This run uses the ASAP7 PDK with modified .lib files. The gates' delay, capacitance and power values were changed, so the results differ from those of the original ASAP7. The other PDK files (.lef, .gds, wire RC) are unchanged.

--- config.mk ---
export PLATFORM = asap7
export DESIGN_NAME = imu_packet_parser
export DESIGN_NICKNAME = d
export VERILOG_FILES = /design/src/rtl/imu_packet_parser.sv
export SDC_FILE = /design/constraint.sdc
export NUM_CORES = 1
export LEC_CHECK = 0
export BUFFER_PORTS_ARGS = -buffer_cell BUFx2_ASAP7_75t_R
export CORE_MARGIN = 1.5
export CORE_UTILIZATION = 59
export CORNER = WC
export CTS_BUF_LIST = BUFx8_ASAP7_75t_R
export DETAILED_ROUTE_END_ITERATION = 8
export PLACE_DENSITY = 0.87
export SYNTH_ARGS = -nofsm -noshare
export SYNTH_HDL_FRONTEND = slang
export SYNTH_SLANG_ARGS = --single-unit
export TNS_END_PERCENT = 20
export WC_NLDM_LIB_FILES = /design/modified/asap7sc7p5t_AO_RVT_SS_nldm_211120.lib /design/modified/asap7sc7p5t_INVBUF_RVT_SS_nldm_220122.lib /design/modified/asap7sc7p5t_OA_RVT_SS_nldm_211120.lib /design/modified/asap7sc7p5t_SIMPLE_RVT_SS_nldm_211120.lib /design/modified/asap7sc7p5t_SEQ_RVT_SS_nldm_220123.lib
--- constraint.sdc ---
# times in ps, capacitances in fF
create_clock -name clk -period 650 [get_ports clk]
set_clock_uncertainty 5 [all_clocks]
set_input_delay 162.5 -clock clk [delete_from_list [all_inputs] [get_ports clk]]
set_output_delay 162.5 -clock clk [all_outputs]
set_load 1 [all_outputs]
--- src/rtl/imu_packet_parser.sv ---
// imu_packet_parser: walks the SPI slave's 16-byte snapshot after CS rises, validates it and commits IMU samples.
// Optional checksum validation on byte 15 is enabled by defining IMU_PKT_CHECKSUM_EN.
module imu_packet_parser #(
    parameter int SETTLE_CYCLES  = 4,
    parameter int TIMEOUT_CYCLES = 2000000,
    parameter int CNT_W          = 16
) (
    input  logic                    clk,
    input  logic                    rst_n,
    input  logic                    cs_n,
    input  logic [7:0]              packet_buffer [0:15],
    output logic signed [15:0]      roll,
    output logic signed [15:0]      pitch,
    output logic signed [15:0]      yaw,
    output logic signed [15:0]      gyro_x,
    output logic signed [15:0]      gyro_y,
    output logic signed [15:0]      gyro_z,
    output logic [7:0]              flags,
    output logic                    sample_valid,
    output logic                    busy,
    output logic                    stale,
    output logic [CNT_W-1:0]        good_count,
    output logic [CNT_W-1:0]        drop_count
);
    localparam int SW = $clog2(SETTLE_CYCLES + 1);
    localparam int TW = $clog2(TIMEOUT_CYCLES + 1);

    typedef enum logic [1:0] {IDLE, SETTLE, SCAN, COMMIT} state_t;

    state_t        state;
    logic [SW-1:0] scnt;
    logic [3:0]    idx;
    logic          hdr_ok;
    logic [7:0]    stage [1:13];
    logic [TW-1:0] tcnt;
    logic          cs_meta, cs_sync, cs_prev;
    logic          cs_rise;
    logic          pkt_ok;
    logic [7:0]    cur;

    assign cur     = packet_buffer[idx];
    assign cs_rise = cs_sync & ~cs_prev;
    assign stale   = (tcnt == TW'(TIMEOUT_CYCLES)) || (good_count == '0);

`ifdef IMU_PKT_CHECKSUM_EN
    logic [7:0] acc;
    // Running XOR of every scanned byte; zero after byte 15 means the checksum matches.
    always_ff @(posedge clk or negedge rst_n) begin
        if (!rst_n) acc <= 8'h00;
        else if (state == SETTLE) acc <= 8'h00;
        else if (state == SCAN) acc <= acc ^ cur;
    end
    assign pkt_ok = hdr_ok && (acc == 8'h00);
`else
    assign pkt_ok = hdr_ok;
`endif

    // Synchronize the raw chip select and keep its previous value for edge detection.
    always_ff @(posedge clk or negedge rst_n) begin
        if (!rst_n) begin
            cs_meta <= 1'b1;
            cs_sync <= 1'b1;
            cs_prev <= 1'b1;
        end else begin
            cs_meta <= cs_n;
            cs_sync <= cs_meta;
            cs_prev <= cs_sync;
        end
    end

    // Parser FSM: settle, scan the snapshot byte-serially, then commit or drop.
    always_ff @(posedge clk or negedge rst_n) begin
        if (!rst_n) begin
            state        <= IDLE;
            scnt         <= '0;
            idx          <= '0;
            hdr_ok       <= 1'b0;
            for (int i = 1; i <= 13; i++) stage[i] <= 8'h00;
            roll         <= '0;
            pitch        <= '0;
            yaw          <= '0;
            gyro_x       <= '0;
            gyro_y       <= '0;
            gyro_z       <= '0;
            flags        <= '0;
            sample_valid <= 1'b0;
            busy         <= 1'b0;
            good_count   <= '0;
            drop_count   <= '0;
        end else begin
            sample_valid <= 1'b0;
            case (state)
                IDLE: begin
                    if (cs_rise) begin
                        state <= SETTLE;
                        scnt  <= '0;
                        busy  <= 1'b1;
                    end
                end
                SETTLE: begin
                    if (cs_rise) begin
                        scnt <= '0;
                    end else if (scnt == SW'(SETTLE_CYCLES - 1)) begin
                        state  <= SCAN;
                        idx    <= '0;
                        hdr_ok <= 1'b0;
                    end else begin
                        scnt <= scnt + 1'b1;
                    end
                end
                SCAN: begin
                    if (cs_rise) begin
                        state <= SETTLE;
                        scnt  <= '0;
                    end else begin
                        if (idx == 4'd0) hdr_ok <= (cur == 8'hAA);
                        if (idx >= 4'd1 && idx <= 4'd13) stage[idx] <= cur;
                        idx <= idx + 1'b1;
                        if (idx == 4'd15) state <= COMMIT;
                    end
                end
                COMMIT: begin
                    if (pkt_ok) begin
                        roll         <= {stage[1], stage[2]};
                        pitch        <= {stage[3], stage[4]};
                        yaw          <= {stage[5], stage[6]};
                        gyro_x       <= {stage[7], stage[8]};
                        gyro_y       <= {stage[9], stage[10]};
                        gyro_z       <= {stage[11], stage[12]};
                        flags        <= stage[13];
                        sample_valid <= 1'b1;
                        if (good_count != '1) good_count <= good_count + 1'b1;
                    end else if (drop_count != '1) begin
                        drop_count <= drop_count + 1'b1;
                    end
                    state <= cs_rise ? SETTLE : IDLE;
                    scnt  <= '0;
                    busy  <= cs_rise;
                end
                default: begin
                    state <= IDLE;
                    busy  <= 1'b0;
                end
            endcase
        end
    end

    // Cycles since the last good commit, saturating at the timeout.
    always_ff @(posedge clk or negedge rst_n) begin
        if (!rst_n) tcnt <= '0;
        else if (state == COMMIT && pkt_ok) tcnt <= '0;
        else if (tcnt != TW'(TIMEOUT_CYCLES)) tcnt <= tcnt + 1'b1;
    end
endmodule

--- asap7_excerpts/config.mk ---
# Excerpt of asap7/config.mk
# A value set with ?= is a default, which the design's own settings replace.
export DONT_USE_CELLS          = *x1p*_ASAP7* *xp*_ASAP7*
export DONT_USE_CELLS          += SDF* ICG*
export IO_PLACER_H             ?= M4
export IO_PLACER_V             ?= M5
export PLACE_DENSITY ?= 0.60
export MIN_ROUTING_LAYER       ?= M2
export MIN_CLK_ROUTING_LAYER   ?= M4
export MAX_ROUTING_LAYER       ?= M7
--- asap7_excerpts/tech.lef ---
# Excerpt of asap7/lef/asap7_tech_1x_201209.lef
LAYER M2
  TYPE ROUTING ;
  DIRECTION HORIZONTAL ;
  WIDTH 0.018 ;
  PITCH 0.045 0.036 ;
END M2
LAYER M3
  TYPE ROUTING ;
  DIRECTION VERTICAL ;
  PITCH 0.036 ;
  WIDTH 0.018 ;
END M3
LAYER M4
  TYPE ROUTING ;
  DIRECTION HORIZONTAL ;
  PITCH 0.048 ;
  WIDTH 0.024 ;
END M4
LAYER M5
  TYPE ROUTING ;
  DIRECTION VERTICAL ;
  PITCH 0.048 ;
  WIDTH 0.024 ;
END M5
LAYER M6
  TYPE ROUTING ;
  DIRECTION HORIZONTAL ;
  PITCH 0.064 ;
  WIDTH 0.032 ;
END M6
LAYER M7
  TYPE ROUTING ;
  DIRECTION VERTICAL ;
  PITCH 0.064 ;
  WIDTH 0.032 ;
  TYPE ROUTING ;
  DIRECTION VERTICAL ;
END M7
# Excerpt of asap7/lef/asap7sc7p5t_28_R_1x_220121a.lef
SITE asap7sc7p5t
  CLASS CORE ;
  SIZE 0.054 BY 0.270 ;
END asap7sc7p5t
--- asap7_excerpts/setRC.tcl ---
# Excerpt of asap7/setRC.tcl
# kohm/um and fF/um, for estimates until the routed wires are extracted.
set_layer_rc -layer M2 -resistance 4.62311E-02 -capacitance 1.84542E-01
set_layer_rc -layer M3 -resistance 3.63251E-02 -capacitance 1.53955E-01
set_layer_rc -layer M4 -resistance 2.03083E-02 -capacitance 1.89434E-01
set_layer_rc -layer M5 -resistance 1.93005E-02 -capacitance 1.71593E-01
set_layer_rc -layer M6 -resistance 1.18619E-02 -capacitance 1.76146E-01
set_layer_rc -layer M7 -resistance 1.25311E-02 -capacitance 1.47030E-01
set_wire_rc -signal -resistance 3.23151E-02 -capacitance 1.73323E-01
set_wire_rc -clock -resistance 5.13971E-02 -capacitance 1.44549E-01
--- asap7_excerpts/modified/cells.lib ---
/* modified .lib: these are not the original PDK's values */
/* Excerpt of the modified library that the flow read. It holds, for a selection of cell families,
   the type with the most instances after synthesis of run 1. It also covers part of the worst setup
   path after layout of run 1. Delay tables are given for some arcs of that path, cut to the rows
   and columns near its slews and loads. Where several tables fit an arc's edges, the slowest sets
   its delay; tables that set no delay on this path are left out. The other tables are samples, cut
   to their first index points. All files have the units and conditions of the first. Other cells,
   attributes and tables are omitted. */
/* /design/modified/asap7sc7p5t_AO_RVT_SS_nldm_211120.lib (modified) */
library (asap7sc7p5t_AO_RVT_SS_nldm_211120) {
  delay_model : table_lookup;
  capacitive_load_unit (1,ff);
  leakage_power_unit : "1pW";
  time_unit : "1ps";
  voltage_unit : "1V";
  nom_voltage : 0.63;
  lu_table_template (delay_template_7x7_x1) {
    variable_1 : input_net_transition;
    variable_2 : total_output_net_capacitance;
  }
  cell (AO21x1_ASAP7_75t_R) {
    area : 0.08748;
    leakage_power () {
      value : 1388.15;
    }
    pin (Y) {
      direction : output;
      function : "(A1 * A2) + (B)";
      timing () {
        related_pin : "B";
        timing_sense : positive_unate;
        timing_type : combinational;
        when : "(!A1 * A2)";
        cell_rise (delay_template_7x7_x1) {
          index_1 ("40, 80, 160");
          index_2 ("0.72, 1.44, 2.88");
          values ( \
            "26.6888, 31.0328, 39.2744", \
            "33.5969, 38.0025, 46.2837", \
            "43.0676, 47.6449, 55.9794" \
          );
        }
      }
    }
    pin (A1) {
      direction : input;
      capacitance : 0.653423;
    }
    pin (A2) {
      direction : input;
      capacitance : 0.67088;
    }
    pin (B) {
      direction : input;
      capacitance : 0.672009;
    }
  }
}
/* /design/modified/asap7sc7p5t_INVBUF_RVT_SS_nldm_220122.lib (modified) */
library (asap7sc7p5t_INVBUF_RVT_SS_nldm_211120) {
  lu_table_template (delay_template_7x7_x1) {
    variable_1 : input_net_transition;
    variable_2 : total_output_net_capacitance;
  }
  cell (BUFx2_ASAP7_75t_R) {
    area : 0.0729;
    leakage_power () {
      value : 924.091;
    }
    pin (Y) {
      direction : output;
      function : "A";
    }
    pin (A) {
      direction : input;
      capacitance : 0.64832;
    }
  }
  cell (BUFx3_ASAP7_75t_R) {
    area : 0.08748;
    pin (Y) {
      direction : output;
      function : "A";
      timing () {
        related_pin : "A";
        timing_sense : positive_unate;
        timing_type : combinational;
        cell_rise (delay_template_7x7_x1) {
          index_1 ("10, 20");
          index_2 ("1.44, 2.88");
          values ( \
            "22.4494, 26.058", \
            "26.0574, 29.642" \
          );
        }
      }
    }
    pin (A) {
      direction : input;
      capacitance : 0.752265;
    }
  }
  cell (INVx1_ASAP7_75t_R) {
    area : 0.04374;
    leakage_power () {
      value : 403.08;
    }
    pin (Y) {
      direction : output;
      function : "!A";
      timing () {
        related_pin : "A";
        timing_sense : negative_unate;
        timing_type : combinational;
        cell_fall (delay_template_7x7_x1) {
          index_1 ("20, 40, 80, 160");
          index_2 ("1.44, 2.88, 5.76");
          values ( \
            "20.5432, 28.8679, 45.481", \
            "28.0049, 37.9898, 54.5883", \
            "38.3833, 52.3931, 72.9994", \
            "52.2051, 71.51, 100.76" \
          );
        }
      }
    }
    pin (A) {
      direction : input;
      capacitance : 0.630855;
    }
  }
}
/* /design/modified/asap7sc7p5t_OA_RVT_SS_nldm_211120.lib (modified) */
library (asap7sc7p5t_OA_RVT_SS_nldm_211120) {
  lu_table_template (delay_template_7x7_x1) {
    variable_1 : input_net_transition;
    variable_2 : total_output_net_capacitance;
  }
  power_lut_template (power_template_7x7_x1) {
    variable_1 : input_transition_time;
    variable_2 : total_output_net_capacitance;
  }
  cell (OA21x2_ASAP7_75t_R) {
    area : 0.10206;
    leakage_power () {
      value : 1647.15;
    }
    pin (Y) {
      direction : output;
      function : "(A1 * B) + (A2 * B)";
      timing () {
        related_pin : "A1";
        timing_sense : positive_unate;
        timing_type : combinational;
        cell_rise (delay_template_7x7_x1) {
          index_1 ("5, 10");
          index_2 ("1.44, 2.88");
          values ( \
            "22.346, 26.6396", \
            "23.479, 27.7786" \
          );
        }
      }
      internal_power () {
        related_pin : "B";
        when : "(!A1 * A2)";
        rise_power (power_template_7x7_x1) {
          index_1 ("5, 10");
          index_2 ("1.44, 2.88");
          values ( \
            "0.200975, 0.209803", \
            "0.198163, 0.206681" \
          );
        }
      }
    }
    pin (A1) {
      direction : input;
      capacitance : 0.528395;
    }
    pin (A2) {
      direction : input;
      capacitance : 0.559212;
    }
    pin (B) {
      direction : input;
      capacitance : 0.547556;
    }
  }
}
/* /design/modified/asap7sc7p5t_SIMPLE_RVT_SS_nldm_211120.lib (modified) */
library (asap7sc7p5t_SIMPLE_RVT_SS_nldm_211120) {
  lu_table_template (delay_template_7x7_x1) {
    variable_1 : input_net_transition;
    variable_2 : total_output_net_capacitance;
  }
  power_lut_template (power_template_7x7_x1) {
    variable_1 : input_transition_time;
    variable_2 : total_output_net_capacitance;
  }
  cell (AND2x2_ASAP7_75t_R) {
    area : 0.08748;
    leakage_power () {
      value : 1626.09;
    }
    pin (Y) {
      direction : output;
      function : "(A * B)";
    }
    pin (A) {
      direction : input;
      capacitance : 0.644394;
    }
    pin (B) {
      direction : input;
      capacitance : 0.706159;
    }
  }
  cell (AND4x1_ASAP7_75t_R) {
    area : 0.10206;
    pin (Y) {
      direction : output;
      function : "(A * B * C * D)";
      timing () {
        related_pin : "A";
        timing_sense : positive_unate;
        timing_type : combinational;
        cell_rise (delay_template_7x7_x1) {
          index_1 ("10, 20, 40");
          index_2 ("1.44, 2.88");
          values ( \
            "57.4564, 70.9524", \
            "60.3501, 73.8648", \
            "67.4015, 80.7817" \
          );
        }
      }
    }
    pin (A) {
      direction : input;
      capacitance : 0.796408;
    }
    pin (B) {
      direction : input;
      capacitance : 0.735755;
    }
    pin (C) {
      direction : input;
      capacitance : 0.730525;
    }
    pin (D) {
      direction : input;
      capacitance : 0.758133;
    }
  }
  cell (NAND2x1_ASAP7_75t_R) {
    area : 0.08748;
    leakage_power () {
      value : 754.726;
    }
    pin (Y) {
      direction : output;
      function : "(!A) + (!B)";
      timing () {
        related_pin : "A";
        timing_sense : negative_unate;
        timing_type : combinational;
        cell_rise (delay_template_7x7_x1) {
          index_1 ("5, 10");
          index_2 ("0.72, 1.44, 2.88");
          values ( \
            "14.1904, 18.69, 27.4996", \
            "15.7491, 20.2874, 29.1335" \
          );
        }
      }
      internal_power () {
        related_pin : "B";
        rise_power (power_template_7x7_x1) {
          index_1 ("5, 10");
          index_2 ("0.72, 1.44, 2.88");
          values ( \
            "0.219864, 0.226741, 0.231744", \
            "0.210834, 0.219445, 0.225409" \
          );
        }
      }
    }
    pin (A) {
      direction : input;
      capacitance : 1.35035;
    }
    pin (B) {
      direction : input;
      capacitance : 1.34969;
    }
  }
  cell (NOR2x1_ASAP7_75t_R) {
    area : 0.08748;
    leakage_power () {
      value : 635.689;
    }
    pin (Y) {
      direction : output;
      function : "(!A * !B)";
      timing () {
        related_pin : "A";
        timing_sense : negative_unate;
        timing_type : combinational;
        cell_rise (delay_template_7x7_x1) {
          index_1 ("5, 10, 20");
          index_2 ("0.72, 1.44, 2.88");
          values ( \
            "10.7374, 14.318, 21.401", \
            "11.9941, 15.6013, 22.7134", \
            "14.1697, 17.8038, 24.9592" \
          );
        }
      }
    }
    pin (A) {
      direction : input;
      capacitance : 1.00602;
    }
    pin (B) {
      direction : input;
      capacitance : 1.02255;
    }
  }
  cell (OR3x1_ASAP7_75t_R) {
    area : 0.08748;
    leakage_power () {
      value : 901.305;
    }
    pin (Y) {
      direction : output;
      function : "(A) + (B) + (C)";
    }
    pin (A) {
      direction : input;
      capacitance : 0.648031;
    }
    pin (B) {
      direction : input;
      capacitance : 0.602866;
    }
    pin (C) {
      direction : input;
      capacitance : 0.60348;
    }
  }
  cell (OR4x1_ASAP7_75t_R) {
    area : 0.10206;
    pin (Y) {
      direction : output;
      function : "(A) + (B) + (C) + (D)";
      timing () {
        related_pin : "A";
        timing_sense : positive_unate;
        timing_type : combinational;
        cell_fall (delay_template_7x7_x1) {
          index_1 ("10, 20, 40, 80");
          index_2 ("0.72, 1.44, 2.88");
          values ( \
            "49.1398, 55.2722, 65.0675", \
            "50.7985, 56.9135, 66.7166", \
            "55.5217, 61.6269, 71.4107", \
            "65.2454, 71.4999, 81.4399" \
          );
        }
      }
    }
    pin (A) {
      direction : input;
      capacitance : 0.653706;
    }
    pin (B) {
      direction : input;
      capacitance : 0.601658;
    }
    pin (C) {
      direction : input;
      capacitance : 0.596907;
    }
    pin (D) {
      direction : input;
      capacitance : 0.619436;
    }
  }
  cell (TIEHIx1_ASAP7_75t_R) {
    area : 0.04374;
    leakage_power () {
      value : 0.959242;
    }
    pin (H) {
      direction : output;
      function : "1";
    }
  }
  cell (XNOR2x2_ASAP7_75t_R) {
    area : 0.16038;
    leakage_power () {
      value : 2656.77;
    }
    pin (Y) {
      direction : output;
      function : "(A * B) + (!A * !B)";
      timing () {
        related_pin : "A";
        timing_sense : positive_unate;
        timing_type : combinational;
        when : "B";
        cell_rise (delay_template_7x7_x1) {
          index_1 ("5, 10");
          index_2 ("1.44, 2.88");
          values ( \
            "23.2026, 27.4847", \
            "24.1656, 28.4491" \
          );
        }
      }
    }
    pin (A) {
      direction : input;
      capacitance : 1.21796;
    }
    pin (B) {
      direction : input;
      capacitance : 1.15937;
    }
  }
}
/* /design/modified/asap7sc7p5t_SEQ_RVT_SS_nldm_220123.lib (modified) */
library (asap7sc7p5t_SEQ_RVT_SS_nldm_220123) {
  lu_table_template (delay_template_7x7) {
    variable_1 : input_net_transition;
    variable_2 : total_output_net_capacitance;
  }
  power_lut_template (passive_power_template_7x1) {
    variable_1 : input_transition_time;
  }
  cell (DFFASRHQNx1_ASAP7_75t_R) {
    area : 0.37908;
    leakage_power () {
      value : 3483.82;
    }
    pin (QN) {
      direction : output;
      function : "IQN";
      timing () {
        related_pin : "CLK";
        timing_sense : non_unate;
        timing_type : rising_edge;
        cell_rise (delay_template_7x7) {
          index_1 ("10, 20, 40, 80");
          index_2 ("0.72, 1.44, 2.88");
          values ( \
            "101.974, 112.726, 130.518", \
            "106.882, 117.645, 135.439", \
            "116.046, 126.782, 144.572", \
            "130.433, 141.169, 158.962" \
          );
        }
      }
    }
    pin (CLK) {
      direction : input;
      capacitance : 0.603235;
      internal_power () {
        when : "(!D * !RESETN * !SETN * !QN)";
        rise_power (passive_power_template_7x1) {
          index_1 ("5, 10, 20");
          values ( \
            "0.244108, 0.2423, 0.239437" \
          );
        }
      }
    }
    pin (D) {
      direction : input;
      capacitance : 0.733657;
    }
    pin (RESETN) {
      direction : input;
      capacitance : 0.978595;
    }
    pin (SETN) {
      direction : input;
      capacitance : 1.42671;
    }
    ff (IQN,IQNN) {
      clear : "!SETN";
      clocked_on : "CLK";
      next_state : "!D";
      preset : "!RESETN";
    }
  }
}
Results with the modified .lib:
## Cells and area after synthesis of run 1, for the excerpt's cell types

Cells by type:

| cell | number | area of all instances (µm²) |
|---|---|---|
| DFFASRHQNx1 | 276 | 104.626 |
| INVx1 | 232 | 10.148 |
| NAND2x1 | 191 | 16.709 |
| OA21x2 | 106 | 10.818 |
| AO21x1 | 105 | 9.185 |
| NOR2x1 | 105 | 9.185 |
| BUFx2 | 52 | 3.791 |
| OR3x1 | 31 | 2.712 |
| AND2x2 | 27 | 2.362 |
| XNOR2x2 | 25 | 4.010 |
| BUFx3 | 24 | 2.100 |
| OR4x1 | 17 | 1.735 |
| AND4x1 | 9 | 0.919 |
| TIEHIx1 | 1 | 0.044 |
| other types (17) | 186 | 21.739 |
| all cells | 1,387 | 200.081 |

## Slew, load and delay along the final worst setup path of run 1

With extracted wires. A load is pins plus wire; the timer also models wire resistance, so a delay can differ from the table's value at that load.

| launch | value |
|---|---|
| path type | register -> output |
| clock arrival at the launching flip-flop | 122.0 ps |

Arc by arc:

| cell | timing arc | transitions | wire delay to the input (ps) | slew at the input (ps) | load (fF) | cell delay (ps) |
|---|---|---|---|---|---|---|
| DFFASRHQNx1 | CLK->QN | rise->rise | 0.0 | 26.5 | 1.43 | 120.4 |
| INVx1 | A->Y | rise->fall | 0.1 | 54.2 | 1.59 | 32.8 |
| OR4x1 | A->Y | fall->fall | 0.1 | 34.8 | 0.78 | 54.8 |
| INVx1 | A->Y | fall->rise | 0.1 | 22.9 | 0.73 | 19.0 |
| AND5x1 | B->Y | rise->rise | 0.1 | 21.0 | 0.86 | 71.9 |
| AND4x1 | A->Y | rise->rise | 0.1 | 34.6 | 1.97 | 70.4 |
| AO21x1 | B->Y | rise->rise | 0.2 | 50.1 | 0.86 | 29.2 |
| BUFx3 | A->Y | rise->rise | 0.1 | 17.0 | 1.31 | 24.6 |

| end of the path | value |
|---|---|
| arrival time | 545.9 ps |
| data required time | 482.5 ps |
| path slack | -63.4 ps |

Results with the modified .lib:
==> results.cfg, run 1 <==
[status]
outcome = finished with violations
violations = negative setup slack

[min_path]
min_from = cs_n
whs_endpoint = cs_meta
hold_class = input pin to flop
min_path_cells = 1

[die]
core_sq_um = 332.1
die_h_um = 21.42
rows = 67
chipWidth_um = 21.42
boundaryPins = 270
start_util = 0.6024
dieArea_sq_um = 458.6

[pwr]
leakage_nw = 1825
seqPwrFrac = 0.329
sw_frac_of_total = 0.3645
p_per_area_nw_per_um2 = 3879
pwr-share-clk = 0.341
pwr-share-comb = 0.330
peakVddDrop_v = 0.002467
power_switching_mw = 0.3406
p_int_mw = 0.5920

[synthesis]
synth_seq_cells = 276
ys_types = 31
yosys.area.top_type = DFFASRHQNx1
seq_area_frac_synth = 0.5229
netlist_instances = 1387
ys_warn_count = 1
synth_top_area_share = 0.5229
syn_area_sq_um = 200.1
syn_avg_cell_area_sq_um = 0.1443
synth_area_leaders = DFFASRHQNx1 (52%), NAND2x1 (8.4%), OA21x2 (5.4%)

[cts]
cts_tree = done
cts_buffers = 30
h-tree-depth = 1
clockRootBuffer = BUFx8
cts.clk_slew.worst_paths_ps = 27
cts_sinks = 276
clk_latency_ps = 124
cts_buffer_depth = 3
holdBufCountCts = 0

[setup_path]
cp-end-kind = output port
path_class = flop to output port
crit_chain = INVx1 -> OR4x1 -> INVx1 -> AND5x1 -> AND4x1 -> AO21x1 -> BUFx3
timing.critical_path.arrival_ps = 546
critPathLaunchType = flop
r2r_slack_ps = 41
path_common_cell = INVx1
cpPeakStageDelay_ps = 120
r2r_cells = 6
reg2reg_from = state[1]
cp_max_fo = 2
slowest_stage = DFFASRHQNx1
timing.rr.end = stage[97]
critPathRequiredTime_ps = 483

[detailed_routing]
dr.pass1.iters = 4
dr_wl_m4_um = 661
wl_per_cell_um = 2.050
wl_m3_mm = 2.174
wl_mm = 4.282
vias = 14064
viasPerCell = 6.732
wl_m2_mm = 1.327
antenna_left = 0
drt_iter0_drc = 450
drc = 0

[grt]
grt_pass1_wl_mm = 6.685
grt_pass1_vias = 12906
grtUsageTotal = 0.1103
grt_max_degree = 88
grt_overflow = 0

[placed_design]
port-buffer-count = 269
gp_congestion = 0.5937
place_hpwl_mm = 3.227

[timing]
rsz0062_at_grt = yes
hold_ws_ps = 24.35
fmax_mhz = 1402
hold_viol_final = 0
tightest_slew_ps = 304.9
fin_tns_setup_ps = -63.40
finalCriticalPeriod_ps = 713.4
slew_headroom = 0.04727
setup_ws_ps = -63.40
slew_viol_final = 0
finalCritPeriodShare = 1.098
setup_viol = 1

[finish]
drive_gt1_frac = 0.3207
nets = 2066
layout_commonest_cell = BUFx2
syn2layout_area_growth_pct = 20.39
layout_common_cells = BUFx2 (301), DFFASRHQNx1 (276), TIEHIx1 (276), INVx1 (242), NAND2x1 (191)
n_antenna_cell = 0

[run]
drv_cap = 0
## worst max-delay path: cells and delay by family (launching register included)
kind	cells	cell delay [ps]
simple gates	3	197
compound gates	1	29
buf+inv	3	76
flops	1	120
## worst max path at each step
stage / from / endpoint / slack [ps] / depth (start not counted)
floorplan: tcnt[0] / tcnt[16] / 48 / 7
global route: tcnt[9] / stale / -80 / 7
global placement: state[1] / stage[46] / 25 / 5
CTS: tcnt[9] / stale / -64 / 7
detailed placement: state[1] / stage[42] / 15 / 5
finish: tcnt[9] / stale / -63 / 7
## flip-flops by register name, indices dropped and copies added, names as in the netlist, 16 cells and up
| signal | count |
|---|---|
| tcnt | 21 |
| gyro_x | 16 |
| pitch | 16 |
| drop_count | 16 |
| roll | 16 |
| yaw | 16 |
| gyro_y | 16 |
| gyro_z | 16 |
| good_count | 16 |
| stage | 104 |
## final cells by class
class / count / area (sq um)
clock inverters: 22 / 1.196
flip-flops and latches: 276 / 104.6
fillers: 1615 / 91.26
clock buffers: 30 / 5.249
repair buffers: 320 / 24.68
multi-input cells: 799 / 78.95
well taps: 134 / 3.907
inverters: 232 / 10.19
tie cells: 276 / 12.07
## repair_timing
action	in CTS	in global routing
setup endpoints to repair	1	22
setup buffers	2	2
gates resized for setup	1	1
pin swaps	2	1
## stage by stage
stage | area, sq um | utilization | power (mW) | cells | setup slack, ps
finish | 240.9 | 0.7252 | 0.9344 | 2089 | -63.40
floorplan | 212.1 | - | 0.5563 | 1662 | 47.78
global route | 240.9 | 0.7252 | 0.9619 | 2089 | -80.21
global placement | 234.1 | 0.7049 | 0.6187 | 2033 | 24.61
detailed placement | 234.1 | 0.7049 | 0.6215 | 2033 | 15.26
CTS | 240.7 | 0.7248 | 0.9343 | 2087 | -64.24
## synth_stat cells (all sizes together)
cell type and number:
INV 232, XOR2 4, AO21 105, AND4 9, NOR3 2, OA33 7, OA21 106, OAI21 15
BUF 79, OR4 18, NAND2 191, DFFASRHQN 276, AND2 39, AND3 25, XNOR2 25, OR2 15
AO32 1, OR3 31, TIEHI 1, OR5 7, OA211 66, AND5 6, NOR2 105, NAND3 4
AOI211 2, AOI21 16
## power groups by stage
| stage | Combinational [mW] | Sequential, mW | Clock [mW] |
|---|---|---|---|
| floorplan | 0.242 | 0.314 | 0 |
| global placement | 0.305 | 0.314 | 0 |
| detailed placement | 0.307 | 0.314 | 0 |
| CTS | 0.308 | 0.307 | 0.319 |
| global route | 0.321 | 0.308 | 0.333 |
| finish | 0.308 | 0.307 | 0.319 |
## logic make-up after synthesis
family	Yosys count	share of synthesized area
AO/OA/AOI/OAI	318	0.1640
other	1	0.0002186
flip-flops	276	0.5229
XOR/XNOR	29	0.02325
AND/OR/NAND/NOR	452	0.2073
buffers and inverters	311	0.08234
## layer usage
layer	up-vias	part of all wire	track usage
M6	0	0	0
M5	0	0.028	0.01851
M1	5251	-	-
M7	-	0	0
M3	1089	0.51	0.2337
M4	162	0.15	0.05164
M2	7562	0.31	0.2361
(Power assumes the default switching activity.)
==> run 2: changes to the inputs <==
--- a/config.mk
+++ b/config.mk
@@ -11,6 +11,7 @@
 export CORNER = WC
 export CTS_BUF_LIST = BUFx8_ASAP7_75t_R
 export DETAILED_ROUTE_END_ITERATION = 8
+export MAX_ROUTING_LAYER = M5
 export PLACE_DENSITY = 0.87
 export SYNTH_ARGS = -nofsm -noshare
 export SYNTH_HDL_FRONTEND = slang
Results with the modified .lib:
==> run 2 against run 1 <==
- the flow still finishes with violations (negative setup slack)
- highest routed layer unchanged
- die area unchanged
- count of clock-buffer cells in the layout up 1
- global-route usage is 3.2 points higher
- core utilization grew 0.20 points
- sequential share of layout area decreased by 0.12 points
- critical path type unchanged
- register-to-register slack lost 7 ps
- flip-flop and latch count unchanged
==> results.cfg, run 2 (synthesized netlist as in run 1, its figures left out) <==
[die]
start_util = 0.6024
rows = 67
chipWidth_um = 21.42
core_sq_um = 332.1
die_h_um = 21.42
dieArea_sq_um = 458.6
boundaryPins = 270

[detailed_routing]
wl_mm = 4.240
drt_iter0_drc = 430
vias = 13888
antenna_left = 0
viasPerCell = 6.651
wl_per_cell_um = 2.031
drc = 0
dr.pass1.iters = 4

[setup_path]
critPathRequiredTime_ps = 483
r2r_cells = 6
timing.critical_path.arrival_ps = 549
reg2reg_from = state[1]
critPathLaunchType = flop
cp-end-kind = output port
r2r_slack_ps = 33
path_class = flop to output port
timing.rr.end = stage[38]
cp_max_fo = 2

[timing]
tightest_slew_ps = 218.8
setup_ws_ps = -66.22
finalCriticalPeriod_ps = 716.2
slew_viol_final = 0
slew_headroom = 0.3162
fmax_mhz = 1396
hold_ws_ps = 25.03
setup_viol = 1
finalCritPeriodShare = 1.102
rsz0062_at_grt = yes
hold_viol_final = 0

[placed_design]
port-buffer-count = 269
placed_cells = 2029
gp_congestion = 0.6366
dp_slack_ps = 12.41
place_hpwl_mm = 3.158

[finish]
n_antenna_cell = 0
max_flop_register = stage
layout_commonest_cell = BUFx2
nets = 2061
largest_reg_flops = 104
layout_common_cells = BUFx2 (297), DFFASRHQNx1 (276), TIEHIx1 (276), INVx1 (237), NAND2x1 (191)
nFillCells = 1637
reg_top3 = stage: 104 flops, tcnt: 21 flops
drive_gt1_frac = 0.3234
syn2layout_area_growth_pct = 20.72
finalCoreUtilization = 0.7272
seqCellArea_sq_um = 104.6
multi_input_area_sq_um = 78.97
fin_cells = 2088

[pwr]
peakVddDrop_v = 0.001919
leakage_nw = 1837
total_power_mw = 0.9462
p_per_area_nw_per_um2 = 3918

[cts]
cts_buffer_depth = 3
clk_latency_ps = 124
h-tree-depth = 1
cts_sinks = 276
cts_tree = done
holdBufCountCts = 0
cts_buffers = 30
clockRootBuffer = BUFx8
cts.clk_slew.worst_paths_ps = 27

[status]
outcome = finished with violations
violations = negative setup slack

[grt]
grt_max_degree = 95
grt_pass1_wl_mm = 6.610
grtUsageTotal = 0.1427
grt_pass1_vias = 12910
grt_overflow = 0

[min_path]
min_path_cells = 1
hold_class = input pin to flop
whs_endpoint = cs_meta
min_from = cs_n

[run]
drv_cap = 0
[run 2: cell count changes in the layout (fill, tap and decap cells not counted), moves of 2 or more]
| cell | previous run | this run |
|---|---|---|
| BUFx6f | 5 | 3 |
| BUFx5 | 4 | 1 |
| BUFx2 | 301 | 297 |
| BUFx24 | 1 | 3 |
| INVx1 | 242 | 237 |
| INVx2 | 7 | 15 |
[run 2: cell type report]
cell class / instances / area share
Clock buffer: 31 / 0.02246
Tie cell: 276 / 0.04998
Sequential cell: 276 / 0.4332
Clock inverter: 25 / 0.005916
Timing Repair Buffer: 315 / 0.1032
Inverter: 232 / 0.04219
Tap cell: 134 / 0.01618
Multi-Input combinational cell: 799 / 0.3269
[run 2: per-stage QoR]
stage          TNS (ps)  cell area [sq um]
2_1_floorplan         0              212.1
3_3_place_gp          0              234.4
3_5_place_dp          0              234.4
4_1_cts          -78.42              241.4
5_1_grt          -84.60              241.5
6_report         -66.22              241.5
[run 2: where the power goes]
part	total (mW)	internal, mW	switching (mW)
clock network	0.330	0.159	0.171
registers	0.307	0.291	0.0150
logic	0.309	0.148	0.159
[run 2: per-layer routing]
metal | GRT usage | routed length, um
M3 | 0.2231 | 2069
M5 | 0.02307 | 149
M7 | - | 0
M6 | - | 0
M4 | 0.04953 | 647
M2 | 0.2421 | 1374
[run 2: what timing repair did]
action	in CTS	in global routing
pin swaps	2	1
endpoints found under the setup margin	1	21
hold endpoints to repair	0	0
setup buffers	2	1
gates resized for setup	1	2
[run 2: worst max-delay path: stages, from the launching register on]
cell and delay, ps:
DFFASRHQNx1 120, INVx1 32, OR4x1 57, INVx1 20, AND5x1 74, AND4x2 72, AO21x1 27, BUFx3 24
[run 2: worst max-delay path by stage]
stage                     startpoint   endpoint  slack (ps)  cells after the start
after floorplan              tcnt[0]   tcnt[16]          48                      7
after global placement      state[1]  stage[46]          24                      5
after detailed placement    state[1]  stage[42]          12                      5
after CTS                    tcnt[9]      stale         -78                      7
after global routing         tcnt[9]      stale         -85                      7
final                        tcnt[9]      stale         -66                      7
